--- src/rtl/rename_free_list_pkg.sv ---
// Shared types and sizing for the rename free-list controller and its FIFO.
package rename_free_list_pkg;

    localparam int unsigned REG_W     = 6;
    localparam int unsigned ARCH_REGS = 32;
    localparam int unsigned PHYS_REGS = 64;
    localparam int unsigned POOL      = PHYS_REGS - ARCH_REGS;
    localparam int unsigned PTR_W     = $clog2(POOL);
    localparam int unsigned CNT_W     = $clog2(POOL + 1);

    typedef logic [REG_W-1:0] phys_reg_t;
    typedef logic [PTR_W-1:0] ptr_t;
    typedef logic [CNT_W-1:0] cnt_t;

    typedef logic [1:0] rename_state_e;
    localparam rename_state_e RUN     = 2'd0;
    localparam rename_state_e SPEC    = 2'd1;
    localparam rename_state_e RECOVER = 2'd2;

    typedef struct packed {
        ptr_t head;
        cnt_t spec_alloc;
    } rename_ckpt_t;

    // Advance a FIFO pointer by 0..2 entries, wrapping modulo POOL.
    function automatic ptr_t ptr_add(input ptr_t p, input logic [1:0] n);
        logic [PTR_W:0] s;
        s = {1'b0, p} + {{(PTR_W-1){1'b0}}, n};
        if (s >= (PTR_W+1)'(POOL)) s = s - (PTR_W+1)'(POOL);
        return s[PTR_W-1:0];
    endfunction

    function automatic logic [1:0] popcount2(input logic [1:0] v);
        return {1'b0, v[0]} + {1'b0, v[1]};
    endfunction

endpackage

--- src/rtl/rename_free_list_ctrl_fifo.sv ---
// Circular buffer of free rename ids: two reads at head, two pushes at tail, head reload for rollback.
module rename_free_fifo
    import rename_free_list_pkg::*;
(
    input  logic                  clk,
    input  logic                  rst_n,
    input  logic [1:0]            pop_cnt,
    input  logic [1:0]            free_valid,
    input  logic [1:0][REG_W-1:0] free_reg,
    input  logic                  load_head,
    input  logic [PTR_W-1:0]      load_val,
    input  logic [CNT_W-1:0]      restore_cnt,
    output logic [1:0][REG_W-1:0] rd_reg,
    output logic [PTR_W-1:0]      head,
    output logic [CNT_W-1:0]      count,
    output logic                  drop_c
);

    phys_reg_t mem_q [POOL];
    phys_reg_t mem_d [POOL];
    ptr_t      head_q, head_d;
    ptr_t      tail_q, tail_d;
    cnt_t      count_q, count_d;
    logic      acc0, acc1;
    cnt_t      cnt_after0;

    // Push acceptance: architectural ids and pushes into a full pool are dropped.
    always_comb begin
        mem_d      = mem_q;
        tail_d     = tail_q;
        acc0       = free_valid[0] && (free_reg[0] >= REG_W'(ARCH_REGS)) && (count_q != CNT_W'(POOL));
        cnt_after0 = count_q + CNT_W'(acc0);
        acc1       = free_valid[1] && (free_reg[1] >= REG_W'(ARCH_REGS)) && (cnt_after0 != CNT_W'(POOL));
        if (acc0) begin
            mem_d[tail_d] = free_reg[0];
            tail_d        = ptr_add(tail_d, 2'd1);
        end
        if (acc1) begin
            mem_d[tail_d] = free_reg[1];
            tail_d        = ptr_add(tail_d, 2'd1);
        end
        head_d  = load_head ? load_val : ptr_add(head_q, pop_cnt);
        count_d = count_q - CNT_W'(pop_cnt) + CNT_W'(acc0) + CNT_W'(acc1)
                + (load_head ? restore_cnt : CNT_W'(0));
        drop_c  = (free_valid[0] && !acc0) || (free_valid[1] && !acc1);
    end

    always_ff @(posedge clk or negedge rst_n) begin
        if (!rst_n) begin
            for (int k = 0; k < int'(POOL); k++) mem_q[k] <= REG_W'(ARCH_REGS + k);
            head_q  <= '0;
            tail_q  <= '0;
            count_q <= CNT_W'(POOL);
        end else begin
            mem_q   <= mem_d;
            head_q  <= head_d;
            tail_q  <= tail_d;
            count_q <= count_d;
        end
    end

    assign rd_reg[0] = mem_q[head_q];
    assign rd_reg[1] = mem_q[ptr_add(head_q, 2'd1)];
    assign head      = head_q;
    assign count     = count_q;

endmodule

--- src/rtl/rename_free_list_ctrl.sv ---
// Rename register free-list controller: grants, one-deep speculation checkpoint, error flag.
// Optional statistics counters when RENAME_STATS_EN is defined.
module rename_free_list_ctrl
    import rename_free_list_pkg::*;
(
    input  logic                  clk,
    input  logic                  rst_n,
    input  logic [1:0]            alloc_req,
    output logic [1:0]            alloc_gnt,
    output logic [1:0][REG_W-1:0] alloc_reg,
    output logic                  stall,
    input  logic [1:0]            free_valid,
    input  logic [1:0][REG_W-1:0] free_reg,
    input  logic                  spec_begin,
    input  logic                  spec_slot,
    input  logic                  spec_commit,
    input  logic                  spec_clear,
    output logic                  spec_busy,
    output logic [CNT_W-1:0]      free_count,
`ifdef RENAME_STATS_EN
    output logic [31:0]           stat_stall_cycles,
    output logic [31:0]           stat_allocs,
    output logic [15:0]           stat_rollbacks,
`endif
    output logic                  error
);

    rename_state_e         state_q, state_d;
    rename_ckpt_t          ckpt_q, ckpt_d;
    logic                  error_q, error_d;
    logic [1:0][REG_W-1:0] rd_reg;
    ptr_t                  head;
    cnt_t                  count;
    logic                  drop_c;
    logic                  load_head;
    logic [1:0]            n_req, n_gnt, pre_cnt, post_cnt;
    logic                  grant_ok;

    rename_free_fifo u_fifo (
        .clk         (clk),
        .rst_n       (rst_n),
        .pop_cnt     (n_gnt),
        .free_valid  (free_valid),
        .free_reg    (free_reg),
        .load_head   (load_head),
        .load_val    (ckpt_q.head),
        .restore_cnt (ckpt_q.spec_alloc),
        .rd_reg      (rd_reg),
        .head        (head),
        .count       (count),
        .drop_c      (drop_c)
    );

    // All-or-nothing grant; the lowest requesting slot takes the head entry.
    always_comb begin
        n_req     = popcount2(alloc_req);
        grant_ok  = (state_q != RECOVER) && !spec_clear && (count >= CNT_W'(n_req));
        alloc_gnt = grant_ok ? alloc_req : 2'b00;
        n_gnt     = popcount2(alloc_gnt);
        alloc_reg = '0;
        if (alloc_gnt[0]) alloc_reg[0] = rd_reg[0];
        if (alloc_gnt[1]) alloc_reg[1] = alloc_gnt[0] ? rd_reg[1] : rd_reg[0];
        stall     = (|alloc_req) && !(|alloc_gnt);
        pre_cnt   = spec_slot ? n_gnt : {1'b0, alloc_gnt[0]};
        post_cnt  = spec_slot ? 2'd0  : {1'b0, alloc_gnt[1]};
    end

    // Checkpoint FSM; rollback is a head reload plus a count restore inside the FIFO.
    always_comb begin
        state_d   = state_q;
        ckpt_d    = ckpt_q;
        error_d   = error_q | drop_c;
        load_head = 1'b0;
        case (state_q)
            RUN: begin
                if (spec_begin) begin
                    state_d           = SPEC;
                    ckpt_d.head       = ptr_add(head, pre_cnt);
                    ckpt_d.spec_alloc = CNT_W'(post_cnt);
                end
            end
            SPEC: begin
                if (spec_clear) begin
                    state_d   = RECOVER;
                    load_head = 1'b1;
                    if (spec_begin && !spec_commit) error_d = 1'b1;
                end else if (spec_commit) begin
                    if (spec_begin) begin
                        ckpt_d.head       = ptr_add(head, pre_cnt);
                        ckpt_d.spec_alloc = CNT_W'(post_cnt);
                    end else begin
                        state_d = RUN;
                    end
                end else begin
                    ckpt_d.spec_alloc = ckpt_q.spec_alloc + CNT_W'(n_gnt);
                    if (spec_begin) error_d = 1'b1;
                end
            end
            RECOVER: begin
                state_d = RUN;
                if (spec_begin) error_d = 1'b1;
            end
            default: state_d = RUN;
        endcase
    end

    always_ff @(posedge clk or negedge rst_n) begin
        if (!rst_n) begin
            state_q <= RUN;
            ckpt_q  <= '0;
            error_q <= 1'b0;
        end else begin
            state_q <= state_d;
            ckpt_q  <= ckpt_d;
            error_q <= error_d;
        end
    end

    assign spec_busy  = (state_q != RUN);
    assign free_count = count;
    assign error      = error_q;

`ifdef RENAME_STATS_EN
    logic [31:0] stall_cyc_q, stall_cyc_d;
    logic [31:0] allocs_q, allocs_d;
    logic [15:0] rollbacks_q, rollbacks_d;

    // Saturating event counters.
    always_comb begin
        stall_cyc_d = stall_cyc_q;
        allocs_d    = allocs_q;
        rollbacks_d = rollbacks_q;
        if (stall && (stall_cyc_q != 32'hFFFF_FFFF)) stall_cyc_d = stall_cyc_q + 32'd1;
        if (allocs_q > (32'hFFFF_FFFF - 32'(n_gnt))) allocs_d = 32'hFFFF_FFFF;
        else                                         allocs_d = allocs_q + 32'(n_gnt);
        if (load_head && (rollbacks_q != 16'hFFFF)) rollbacks_d = rollbacks_q + 16'd1;
    end

    always_ff @(posedge clk or negedge rst_n) begin
        if (!rst_n) begin
            stall_cyc_q <= '0;
            allocs_q    <= '0;
            rollbacks_q <= '0;
        end else begin
            stall_cyc_q <= stall_cyc_d;
            allocs_q    <= allocs_d;
            rollbacks_q <= rollbacks_d;
        end
    end

    assign stat_stall_cycles = stall_cyc_q;
    assign stat_allocs       = allocs_q;
    assign stat_rollbacks    = rollbacks_q;
`endif

endmodule

--- config.mk ---
export PLATFORM = asap7
export DESIGN_NAME = rename_free_list_ctrl
export DESIGN_NICKNAME = d
export VERILOG_FILES = /design/src/rtl/rename_free_list_pkg.sv /design/src/rtl/rename_free_list_ctrl_fifo.sv /design/src/rtl/rename_free_list_ctrl.sv
export SDC_FILE = /design/constraint.sdc
export NUM_CORES = 1
export LEC_CHECK = 0
export BUFFER_PORTS_ARGS = -buffer_cell BUFx4_ASAP7_75t_R
export CAP_MARGIN = 20
export CELL_PAD_IN_SITES_DETAIL_PLACEMENT = 1
export CELL_PAD_IN_SITES_GLOBAL_PLACEMENT = 1
export CORE_ASPECT_RATIO = 1.1
export CORE_UTILIZATION = 51
export CORNER = TC
export CTS_CLUSTER_DIAMETER = 5
export DETAILED_ROUTE_END_ITERATION = 16
export GPL_ROUTABILITY_DRIVEN = 0
export HOLD_SLACK_MARGIN = 15.0
export PLACE_DENSITY = 0.91
export SETUP_SLACK_MARGIN = 30.0
export SYNTH_ARGS = -nofsm -noshare
export SYNTH_HDL_FRONTEND = slang
export SYNTH_SLANG_ARGS = --single-unit
--- constraint.sdc ---
# times in ps, capacitances in fF
create_clock -name clk -period 686 [get_ports clk]
set_clock_uncertainty 5 [all_clocks]
set_input_delay 34.3 -clock clk [delete_from_list [all_inputs] [get_ports clk]]
set_output_delay 34.3 -clock clk [all_outputs]
set_load 10 [all_outputs]
==> qor.yml, run 1 <==
status:
  outcome: "finished, violations left"
  failing_checks: "slew limit"
sta:
  final.period_utilization_pct: 98.4
  slew_viol_final: 89
  setup-violations-final: 0
  worst_slew_pin_slew_ps: 361
  setup_repair_after_global_routing_missed_its_margin: "no"
  hold_violations: 0
  finalWorstPathRequiredPeriod_ps: 675
  timing.max_slew.rel_slack_pct: -12.8
  maxClockFrequency_mhz: 1480
  finalSetupTns_ps: 0
  worst_path_setup_slack_after_routing_ps: 11.2
floorplanning:
  floorplan.initialDensity_pct: 51.9
  core_area_um2: 429
  design.die.area_um2: 525
  i_o_pin_cnt: 45
  die_w_um: 21.9
  floorplan.die.height_um: 23.9
  placement_rows: 80
global_route:
  grt_max_degree: 104
  grt_overflow_total: 0
  grt_pass1_vias: 17200
  grt_first_pass_wirelength_mm: 10.3
  global_route.usage.total_pct: 16.0
final_layout:
  stdcell_count: 2094
  area_growth_pct: 12.3
  finish.instance_area_um2: 250
  num_antenna_cells: 0
  layout-drive-gt1-share_pct: 24.1
  fin_nets: 1939
clock_tree:
  clkSinkCount: 222
  clock_tree.buffer_depth: 3
  clock_transition_at_the_registers_of_the_reported_paths_ps: 11
  worstSkewPairLatency_ps: 91
  clock-root-buffer: "BUFx8_ASAP7_75t_R"
  cts.htree.levels: 2
  cts_buffers: 35
  cts_tree: "done"
detailed_routing:
  vias: 19100
  initialDrtViolationCount: 806
  wirelength_mm: 7.08
  antenna_left: 0
  wire_per_inst_um: 3.38
  vias_per_cell: 9.14
  drc: 0
  detailedRoute.firstPassIterationCount: 6
synthesis:
  mappedNetlistArea_um2: 223
  postSynth.asyncResetShare_pct: 100
  ys.flop_type: "DFFASRHQNx1_ASAP7_75t_R"
  proportion_of_netlist_area_held_by_the_largest_area_contributor_pct: 37.8
  postSynthCellCount: 1693
  ranking_of_synthesized_cells_by_area: "DFFASRHQNx1_ASAP7_75t_R (38%), AO21x1_ASAP7_75t_R (8.0%), OA211x2_ASAP7_75t_R (6.6%)"
  postSynthRegisterBits: 222
  synth.lib_cells_used.distinct: 46
  synth_top_cell_by_area: "DFFASRHQNx1_ASAP7_75t_R"
  netlist_top_cells_count: "DFFASRHQNx1_ASAP7_75t_R (222), AO21x1_ASAP7_75t_R (204), INVx1_ASAP7_75t_R (191), NAND2x1_ASAP7_75t_R (137)"
  ys_warnings: 1
  synthesis.area_per_instance_um2: 0.132
  synth-seq-area-share_pct: 37.8
  post-synth-top-count-cell: "DFFASRHQNx1_ASAP7_75t_R"
power:
  irDropWorstVdd_v: 0.00689
  totalPowerFinal_w: 0.00290
  power_density_mw_per_mm2: 11600
  p_leak_nw: 177
setup_path:
  worstPathArrival_ps: 636
  worst_ep_required_time_ps: 647
  critical_setup_path_class: "register to output port"
  worst_path_maximum_fanout: 90
  regToRegSetupSlack_ps: 67
  kind_of_end_point_of_the_critical_path: "output port"
  worst_setup_path_start_kind: "register"
place:
  detailedPlace.worstSlack_ps: 71.2
  placed_cells_incl_taps: 2000
  dpl.hpwl_mm: 4.50
  buffer_ports.inserted: 44
  dpl_cell_area_um2: 234
job:
  max-cap-violations: 0
hold_path:
  worst_hold_path_type: "input port to async pin"
[worst max-delay path: stages, from the launching register on]
cell and delay, ps:
DFFASRHQNx1_ASAP7_75t_R 69, BUFx6f_ASAP7_75t_R 35, OA211x2_ASAP7_75t_R 120, OR3x1_ASAP7_75t_R 36, OA211x2_ASAP7_75t_R 38, OR3x1_ASAP7_75t_R 35, OA21x2_ASAP7_75t_R 24, AND2x2_ASAP7_75t_R 21
OA21x2_ASAP7_75t_R 23, BUFx4_ASAP7_75t_R 35
[repair_timing]
action | CTS | global route
setup endpoints to repair | 0 | 3
hold buffers | 33 | 0
setup buffers | 0 | 1
hold endpoints to repair | 124 | 0
[flip-flops by register name (all words and copies together), names as in the netlist]
| signal | cells |
|---|---|
| ckpt_q | 11 |
| error | 1 |
| u_fifo.count | 6 |
| u_fifo.mem_q | 192 |
| u_fifo.tail_q | 5 |
| u_fifo.head | 5 |
| state_q | 2 |
[layer usage]
layer,global-route usage (%),routed length [um]
M2,34.3,1980
M6,0,4
M3,34.5,3630
M5,4.05,267
M7,0.0216,2
M4,5.37,1200
[area by class of cell]
| cell class | instances | area, um2 |
|---|---|---|
| clock buffers | 45 | 12.2 |
| well taps | 160 | 4.67 |
| clock inverters | 15 | 1.68 |
| inverters | 195 | 8.65 |
| flip-flops and latches | 222 | 84.2 |
| repair buffers | 96 | 9.20 |
| fillers | 3012 | 179 |
| tie cells | 222 | 9.71 |
| multi-input cells | 1139 | 120 |
[cell usage in the layout (no fill, tap or decap), types with 7 or more instances in the layout]
cell type	count
XNOR2x2_ASAP7_75t_R	30
OA21x2_ASAP7_75t_R	39
INVx1_ASAP7_75t_R	190
DFFASRHQNx1_ASAP7_75t_R	222
TIEHIx1_ASAP7_75t_R	222
AND2x2_ASAP7_75t_R	57
OR3x1_ASAP7_75t_R	79
BUFx3_ASAP7_75t_R	12
OAI21x1_ASAP7_75t_R	15
NOR2x1_ASAP7_75t_R	81
BUFx2_ASAP7_75t_R	34
OR2x2_ASAP7_75t_R	17
AOI21x1_ASAP7_75t_R	26
AOI211x1_ASAP7_75t_R	11
OA222x2_ASAP7_75t_R	13
OA211x2_ASAP7_75t_R	127
AND3x1_ASAP7_75t_R	60
AO22x1_ASAP7_75t_R	49
BUFx16f_ASAP7_75t_R	30
NAND2x1_ASAP7_75t_R	135
OR4x1_ASAP7_75t_R	7
BUFx8_ASAP7_75t_R	11
AO21x1_ASAP7_75t_R	204
BUFx4_ASAP7_75t_R	43
AO221x1_ASAP7_75t_R	41
AO32x1_ASAP7_75t_R	86
AND4x1_ASAP7_75t_R	17
[path summary, 6_finish.rpt]
check / start / to / depth (start not counted)
max: u_fifo.head[2]$_DFF_PN0_ / alloc_reg[11] / 9
min: rst_n / u_fifo.mem_q[26]$_DFF_PN0_ / 5
max reg2reg: u_fifo.count[1]$_DFF_PN0_ / u_fifo.count[4]$_DFF_PN0_ / 12
min reg2reg: u_fifo.mem_q[65]$_DFF_PN1_ / u_fifo.mem_q[65]$_DFF_PN1_ / 1
max in group asynchronous: rst_n / u_fifo.mem_q[151]$_DFF_PN1_ / 5
min in group clk: spec_slot / ckpt_q[7]$_DFFE_PN0P_ / 5
[kinds of logic after synthesis]
group | count (synthesis) | synth area share [%]
XOR/XNOR | 30 | 2.16
flip-flops | 222 | 37.8
adder cells (fa/ha/maj) | 8 | 0.667
AND/OR/NAND/NOR | 474 | 19.1
buffers and inverters | 331 | 8.47
AO/OA/AOI/OAI | 627 | 31.8
other | 1 | 0.0196
[power by group]
part | internal, W | switching [W] | total [W]
sequential | 0.000594 | 0.000150 | 0.000744
clock | 0.000381 | 0.000207 | 0.000588
combinational | 0.000716 | 0.000850 | 0.00157
[metrics by stage]
| step | utilization, % | hold WS, ps |
|---|---|---|
| 5_1_grt | 58.3 | 18.8 |
| 4_1_cts | 58.2 | 16.9 |
| 3_3_place_gp | 54.4 | 49.4 |
| 2_1_floorplan | - | 2.63 |
| 6_report | 58.3 | 11.5 |
| 3_5_place_dp | 54.4 | 49.1 |
No activity file was read; power rests on OpenSTA's default activity.
==> inputs of run 2 (changes only) <==
RECOVER_POWER = 25   (was default)
==> qor.yml, run 2 (same netlist as run 1, synthesis figures left out) <==
status:
  outcome: "finished, violations left"
  failing_checks: "capacitance limit, slew limit, setup timing"
detailed_routing:
  antenna_left: 0  # unchanged
  vias: 19300  # +0.67%
  initialDrtViolationCount: 782  # -3.0%
  wirelength_mm: 7.08  # about the same
  vias_per_cell: 9.20  # +0.67%
  route.m3.wl_mm: 3.64  # +0.17%
  wire_per_inst_um: 3.38  # about the same
  drc: 0  # unchanged
  wl_m4_mm: 1.19  # -0.58%
  dr.max_layer_used: "M6"
  detail_route.wirelength.m2_mm: 1.98  # +0.30%
  detailedRoute.firstPassIterationCount: 4  # -2
clock_tree:
  clkSinkCount: 222  # unchanged
  cts_tree: "done"
  clock_transition_at_the_registers_of_the_reported_paths_ps: 11  # about the same
  clock_tree.buffer_depth: 3  # unchanged
  cts_buffers: 35  # unchanged
  worstSkewPairLatency_ps: 91  # about the same
  cts.htree.levels: 2  # unchanged
  clock-root-buffer: "BUFx8_ASAP7_75t_R"
place:
  buffer_ports.inserted: 44  # unchanged
  detailedPlace.worstSlack_ps: 71.2  # unchanged
  dpl.hpwl_mm: 4.50  # unchanged
sta:
  timing.max_slew.rel_slack_pct: -65.0  # -52 points
  hold_violations: 0  # unchanged
  slew_viol_final: 239  # +170%
  setup-violations-final: 1  # +1
  final.period_utilization_pct: 100  # +1.9 points
  finalWorstPathRequiredPeriod_ps: 688  # +12.8 ps
  setup_repair_after_global_routing_missed_its_margin: "no"
  finalSetupTns_ps: -1.61  # -1.61 ps
  worst_path_setup_slack_after_routing_ps: -1.61  # -12.8 ps
  maxClockFrequency_mhz: 1450  # -1.9%
  worst_slew_pin_slew_ps: 528  # +167 ps
floorplanning:
  floorplan.die.height_um: 23.9  # unchanged
  design.die.area_um2: 525  # unchanged
  core_area_um2: 429  # unchanged
  floorplan.initialDensity_pct: 51.9  # unchanged
  i_o_pin_cnt: 45  # unchanged
  placement_rows: 80  # unchanged
  die_w_um: 21.9  # unchanged
setup_path:
  critical-path-top-delay-family: "compound AO/OA/AOI/OAI gates"
  worst_setup_path_start_kind: "register"
  regToRegSetupSlack_ps: 68  # about the same
  startpoint_of_the_worst_slack_reg_to_reg_timing_path: "u_fifo.count[1]$_DFF_PN0_"
  worstPathArrival_ps: 648  # +13 ps
  kind_of_end_point_of_the_critical_path: "output port"
  critical_setup_path_class: "register to output port"
  worstPathBufferInverterCount: 2  # unchanged
  critical-path-max-stage-delay_ps: 125  # +5 ps
  worst_r2r_path_depth: 12  # unchanged
  timing.critical_path.cells: "BUFx6f > OA211x2 > OR3x1 > OA211x2 > OR3x1 > OA21x2 > AND2x2 > OA21x2 > BUFx4"
  worst_path_maximum_fanout: 90  # unchanged
  worst_ep_required_time_ps: 647  # about the same
  cp_slowest_cell: "OA211x2_ASAP7_75t_R"
  regToRegEndpoint: "u_fifo.count[4]$_DFF_PN0_"
global_route:
  grt_first_pass_wirelength_mm: 10.3  # unchanged
  grt_pass1_vias: 17200  # unchanged
  grt_max_degree: 104  # unchanged
  global_route.usage.total_pct: 16.0  # unchanged
  grt_overflow_total: 0  # unchanged
hold_path:
  worst_hold_path_type: "input port to register"
  hold_end: "ckpt_q[7]$_DFFE_PN0P_"
  worst_hold_startpoint: "spec_slot"
  hold_depth: 5
power:
  irDropWorstVdd_v: 0.00689  # about the same
  power_density_mw_per_mm2: 11600  # +0.20%
  p_leak_nw: 177  # -0.29%
  totalPowerFinal_w: 0.00290  # about the same
final_layout:
  layout-drive-gt1-share_pct: 24.1  # unchanged
  top_library_cells_by_usage_in_the_layout_fill_and_taps_aside: "DFFASRHQNx1_ASAP7_75t_R (222), TIEHIx1_ASAP7_75t_R (222), AO21x1_ASAP7_75t_R (204)"
  largest_register_ffs: 192  # unchanged
  num_antenna_cells: 0  # unchanged
  largest_register: "u_fifo.mem_q"
  fill_cells: 3017  # +0.17%
  fin_nets: 1939  # unchanged
  area_growth_pct: 12.1
job:
  max-cap-violations: 2  # +2
-- run 2: how the worst max path moves through the flow --
stage	from	end	slack (ps)	depth (start not counted)
global placement	u_fifo.count[1]$_DFF_PN0_	u_fifo.count[4]$_DFF_PN0_	86	12
CTS	u_fifo.head[1]$_DFF_PN0_	alloc_reg[6]	60	10
global route	u_fifo.head[1]$_DFF_PN0_	alloc_reg[6]	30	10
floorplan	u_fifo.count[5]$_DFF_PN1_	u_fifo.count[4]$_DFF_PN0_	66	15
detailed placement	u_fifo.count[1]$_DFF_PN0_	u_fifo.count[4]$_DFF_PN0_	71	12
finish	u_fifo.head[2]$_DFF_PN0_	alloc_reg[11]	-2	9
-- run 2: power by group --
group	internal (W)	switching, W	total [W]
logic	0.000715	0.000852	0.00157
clock network	0.000381	0.000208	0.000588
registers	0.000595	0.000150	0.000745
total	0.00169	0.00121	0.00290
-- run 2: what timing repair did --
action,in CTS,in global routing
hold buffers,33,0
endpoints found under the hold margin,124,0
setup endpoints to repair,0,3
setup buffers,0,1
-- run 2: final cells by class --
class / instances / area (um2) / share of cell area (%)
Sequential cell: 222 / 84.2 / 33.7
Multi-Input combinational cell: 1139 / 120 / 48.0
Inverter: 195 / 8.65 / 3.46
Clock buffer: 45 / 12.2 / 4.87
Tap cell: 160 / 4.67 / 1.87
Timing Repair Buffer: 96 / 8.91 / 3.57
Tie cell: 222 / 9.71 / 3.89
Clock inverter: 15 / 1.68 / 0.671
-- run 2: layer usage --
| metal | global-route usage [%] | vias to the layer above |
|---|---|---|
| M1 | - | 6321 |
| M2 | 34.3 | 10600 |
| M3 | 34.5 | 2080 |
| M4 | 5.37 | 277 |
| M5 | 4.05 | 10 |
| M6 | 0 | 0 |
| M7 | 0.0216 | - |
-- run 2: metrics by stage --
| stage | cells | hold WS, ps | cell area [um2] | utilization, % |
|---|---|---|---|---|
| after floorplan | 1914 | 2.63 | 233 | - |
| after global placement | 2000 | 49.4 | 234 | 54.4 |
| after detailed placement | 2000 | 49.1 | 234 | 54.4 |
| after CTS | 2093 | 16.9 | 250 | 58.2 |
| after global routing | 2094 | 18.8 | 250 | 58.2 |
| final | 2094 | 20.8 | 250 | 58.2 |
-- run 2: tightest hold or removal path, stage by stage --
cell	delay (ps)
BUFx4_ASAP7_75t_R	23
INVx1_ASAP7_75t_R	13
OR3x1_ASAP7_75t_R	21
FAx1_ASAP7_75t_R	14
AO21x1_ASAP7_75t_R	22
==> inputs of run 3 (changes only) <==
CORE_ASPECT_RATIO = 0.8   (was 1.1)
PLACE_DENSITY = default   (was 0.91)
PLACE_DENSITY_LB_ADDON = 0.1   (was default)
==> qor.yml, run 3 (same netlist as run 1, synthesis figures left out) <==
hold_path:
  worst_hold_path_type: "input port to register"
  hold_depth: 5  # unchanged
setup_path:
  critical-path-max-stage-delay_ps: 115  # -10 ps
  worst_r2r_path_depth: 12  # unchanged
  critical-path-top-delay-family: "compound AO/OA/AOI/OAI gates"
  cp_slowest_cell: "OA211x2_ASAP7_75t_R"
  timing.critical_path.cells: "BUFx10 > OA211x2 > OR3x1 > OA211x2 > OR4x1 > OA211x2 > OA21x2 > BUFx4"
  critical-path-top-cell-by-count: "OA211x2_ASAP7_75t_R"
  worstSetupPathDepth: 8  # -1
  critical_setup_path_class: "register to output port"
  worst_setup_path_start_kind: "register"
  worstPathBufferInverterCount: 2  # unchanged
  worst_path_maximum_fanout: 121  # +34%
  kind_of_end_point_of_the_critical_path: "output port"
  worst_ep_required_time_ps: 647  # about the same
  worstPathArrival_ps: 624  # -25 ps
detailed_routing:
  detailedRoute.firstPassIterationCount: 4  # unchanged
  vias: 19100  # -0.70%
  wire_per_inst_um: 3.43  # +1.4%
  wirelength_mm: 7.14  # +0.76%
  initialDrtViolationCount: 678  # -13%
  drc: 0  # unchanged
  vias_per_cell: 9.20  # about the same
  antenna_left: 0  # unchanged
floorplanning:
  design.die.area_um2: 525  # about the same
  floorplan.initialDensity_pct: 52.0  # +0.11 points
  i_o_pin_cnt: 45  # unchanged
  floorplan.die.height_um: 20.7  # -13%
  die_w_um: 25.4  # +16%
  core_area_um2: 428  # -0.22%
  placement_rows: 68  # -15%
clock_tree:
  cts_buffers: 36  # +2.9%
  clock_tree.buffer_depth: 3  # unchanged
  worstSkewPairLatency_ps: 90  # about the same
  cts.htree.levels: 2  # unchanged
  clkSinkCount: 222  # unchanged
  cts_tree: "done"
  clock_transition_at_the_registers_of_the_reported_paths_ps: 10  # about the same
  clock-root-buffer: "BUFx8_ASAP7_75t_R"
sta:
  final.period_utilization_pct: 96.6  # -3.6 points
  finalSetupTns_ps: 0  # +1.61 ps
  worst_slew_pin_slew_ps: 362  # -166 ps
  timing.max_slew.rel_slack_pct: -13.2  # +52 points
  setup-violations-final: 0  # -1
  maxClockFrequency_mhz: 1510  # +3.7%
  setup_repair_after_global_routing_missed_its_margin: "no"
  finalWorstPathRequiredPeriod_ps: 663  # -24.8 ps
  slew_viol_final: 192  # -20%
  hold_violations: 0  # unchanged
global_route:
  grt_overflow_total: 0  # unchanged
  grt_first_pass_wirelength_mm: 10.3  # -0.26%
  grt_max_degree: 122  # +17%
  grt_pass1_vias: 16600  # -3.4%
  global_route.usage.total_pct: 16.0  # -0.030 points
status:
  outcome: "finished, violations left"
  failing_checks: "slew limit"
power:
  power.share.combinational_pct: 53.4  # -0.6 points
  pwr-share-clk_pct: 20.9  # +0.6 points
  irDropWorstVdd_v: 0.00381  # -45%
  switching_share_of_power_pct: 41.1  # -0.62 points
  power_density_mw_per_mm2: 11600  # +0.13%
  power.switching_w: 0.00120  # -1.2%
  totalPowerFinal_w: 0.00291  # +0.29%
  p_leak_nw: 178  # +0.80%
  part_of_the_total_power_dissipated_in_sequential_elements_pct: 25.7  # about the same
  internal_power_w: 0.00171  # +1.4%
final_layout:
  area_growth_pct: 12.3
  layout-drive-gt1-share_pct: 24.5  # +0.38 points
  postLayoutCoreUtil_pct: 58.4  # +0.22 points
  num_antenna_cells: 0  # unchanged
  top_library_cells_by_usage_in_the_layout_fill_and_taps_aside: "DFFASRHQNx1_ASAP7_75t_R (222), TIEHIx1_ASAP7_75t_R (222), AO21x1_ASAP7_75t_R (204)"
  fin_nets: 1949  # +0.52%
  largest_register: "u_fifo.mem_q"
  largest_register_ffs: 192  # unchanged
place:
  dpl.hpwl_mm: 4.71  # +4.7%
  buffer_ports.inserted: 44  # unchanged
job:
  max-cap-violations: 0  # -2
## run 3: final cells by class
type	instances	area (um2)
clock buffers	50	13.2
clock inverters	12	1.25
fillers	3053	178
inverters	195	8.65
multi-input cells	1139	120
flip-flops and latches	222	84.2
well taps	136	3.97
tie cells	222	9.71
repair buffers	105	9.49
## run 3: worst reg2reg max path, stage delays in order (launching register included)
cell and delay, ps:
DFFASRHQNx1_ASAP7_75t_R 76, AND5x1_ASAP7_75t_R 50, AND2x2_ASAP7_75t_R 28, OR4x2_ASAP7_75t_R 59
XNOR2x2_ASAP7_75t_R 37, FAx1_ASAP7_75t_R 76, OR3x1_ASAP7_75t_R 51, OA211x2_ASAP7_75t_R 44
MAJx2_ASAP7_75t_R 29, OA21x2_ASAP7_75t_R 32, FAx1_ASAP7_75t_R 29, XNOR2x2_ASAP7_75t_R 42
XNOR2x2_ASAP7_75t_R 28
## run 3: timing repair
action / 4_1_cts / 5_1_grt
hold endpoints to repair: 152 / 0
hold buffers: 35 / 0
endpoints found under the setup margin: 0 / 3
setup buffers: 0 / 2
## run 3: layer usage
| layer | GRT usage, % | up-vias | wire length (um) |
|---|---|---|---|
| M1 | - | 6342 | - |
| M2 | 40.6 | 10800 | 2450 |
| M3 | 30.8 | 1856 | 3320 |
| M4 | 4.65 | 143 | 1220 |
| M5 | 2.03 | 18 | 121 |
| M6 | 0.501 | 0 | 29 |
| M7 | 0 | - | 0 |
## run 3: worst paths after layout
kind / start / endpoint / slack, ps
max: u_fifo.head[1]$_DFF_PN0_ / alloc_reg[10] / 23
min: free_reg[5] / error$_DFF_PN0_ / 21
max reg2reg: u_fifo.count[5]$_DFF_PN1_ / u_fifo.count[4]$_DFF_PN0_ / 81
min reg2reg: u_fifo.mem_q[41]$_DFF_PN1_ / u_fifo.mem_q[41]$_DFF_PN1_ / 49
max in group asynchronous: rst_n / u_fifo.mem_q[132]$_DFF_PN1_ / 271
min in group asynchronous: rst_n / u_fifo.mem_q[73]$_DFF_PN1_ / 116
## run 3: power groups by stage
stage	Clock [W]	Combinational (W)	Sequential, W
5_1_grt	0.000624	0.00160	0.000755
6_report	0.000607	0.00155	0.000748
2_1_floorplan	0	0.00131	0.000701
3_5_place_dp	0	0.00150	0.000747
4_1_cts	0.000608	0.00152	0.000743
3_3_place_gp	0	0.00149	0.000746
## run 3: per-stage QoR
stage               std cells  instance area, um2  setup WS, ps  hold slack [ps]
floorplan                1914                 233          66.3             2.63
global route             2081                 250          34.4             20.3
CTS                      2079                 250          59.8             16.7
finish                   2081                 250          23.2             20.6
global placement         1982                 233          98.2             49.5
detailed placement       1982                 233          88.0             49.6
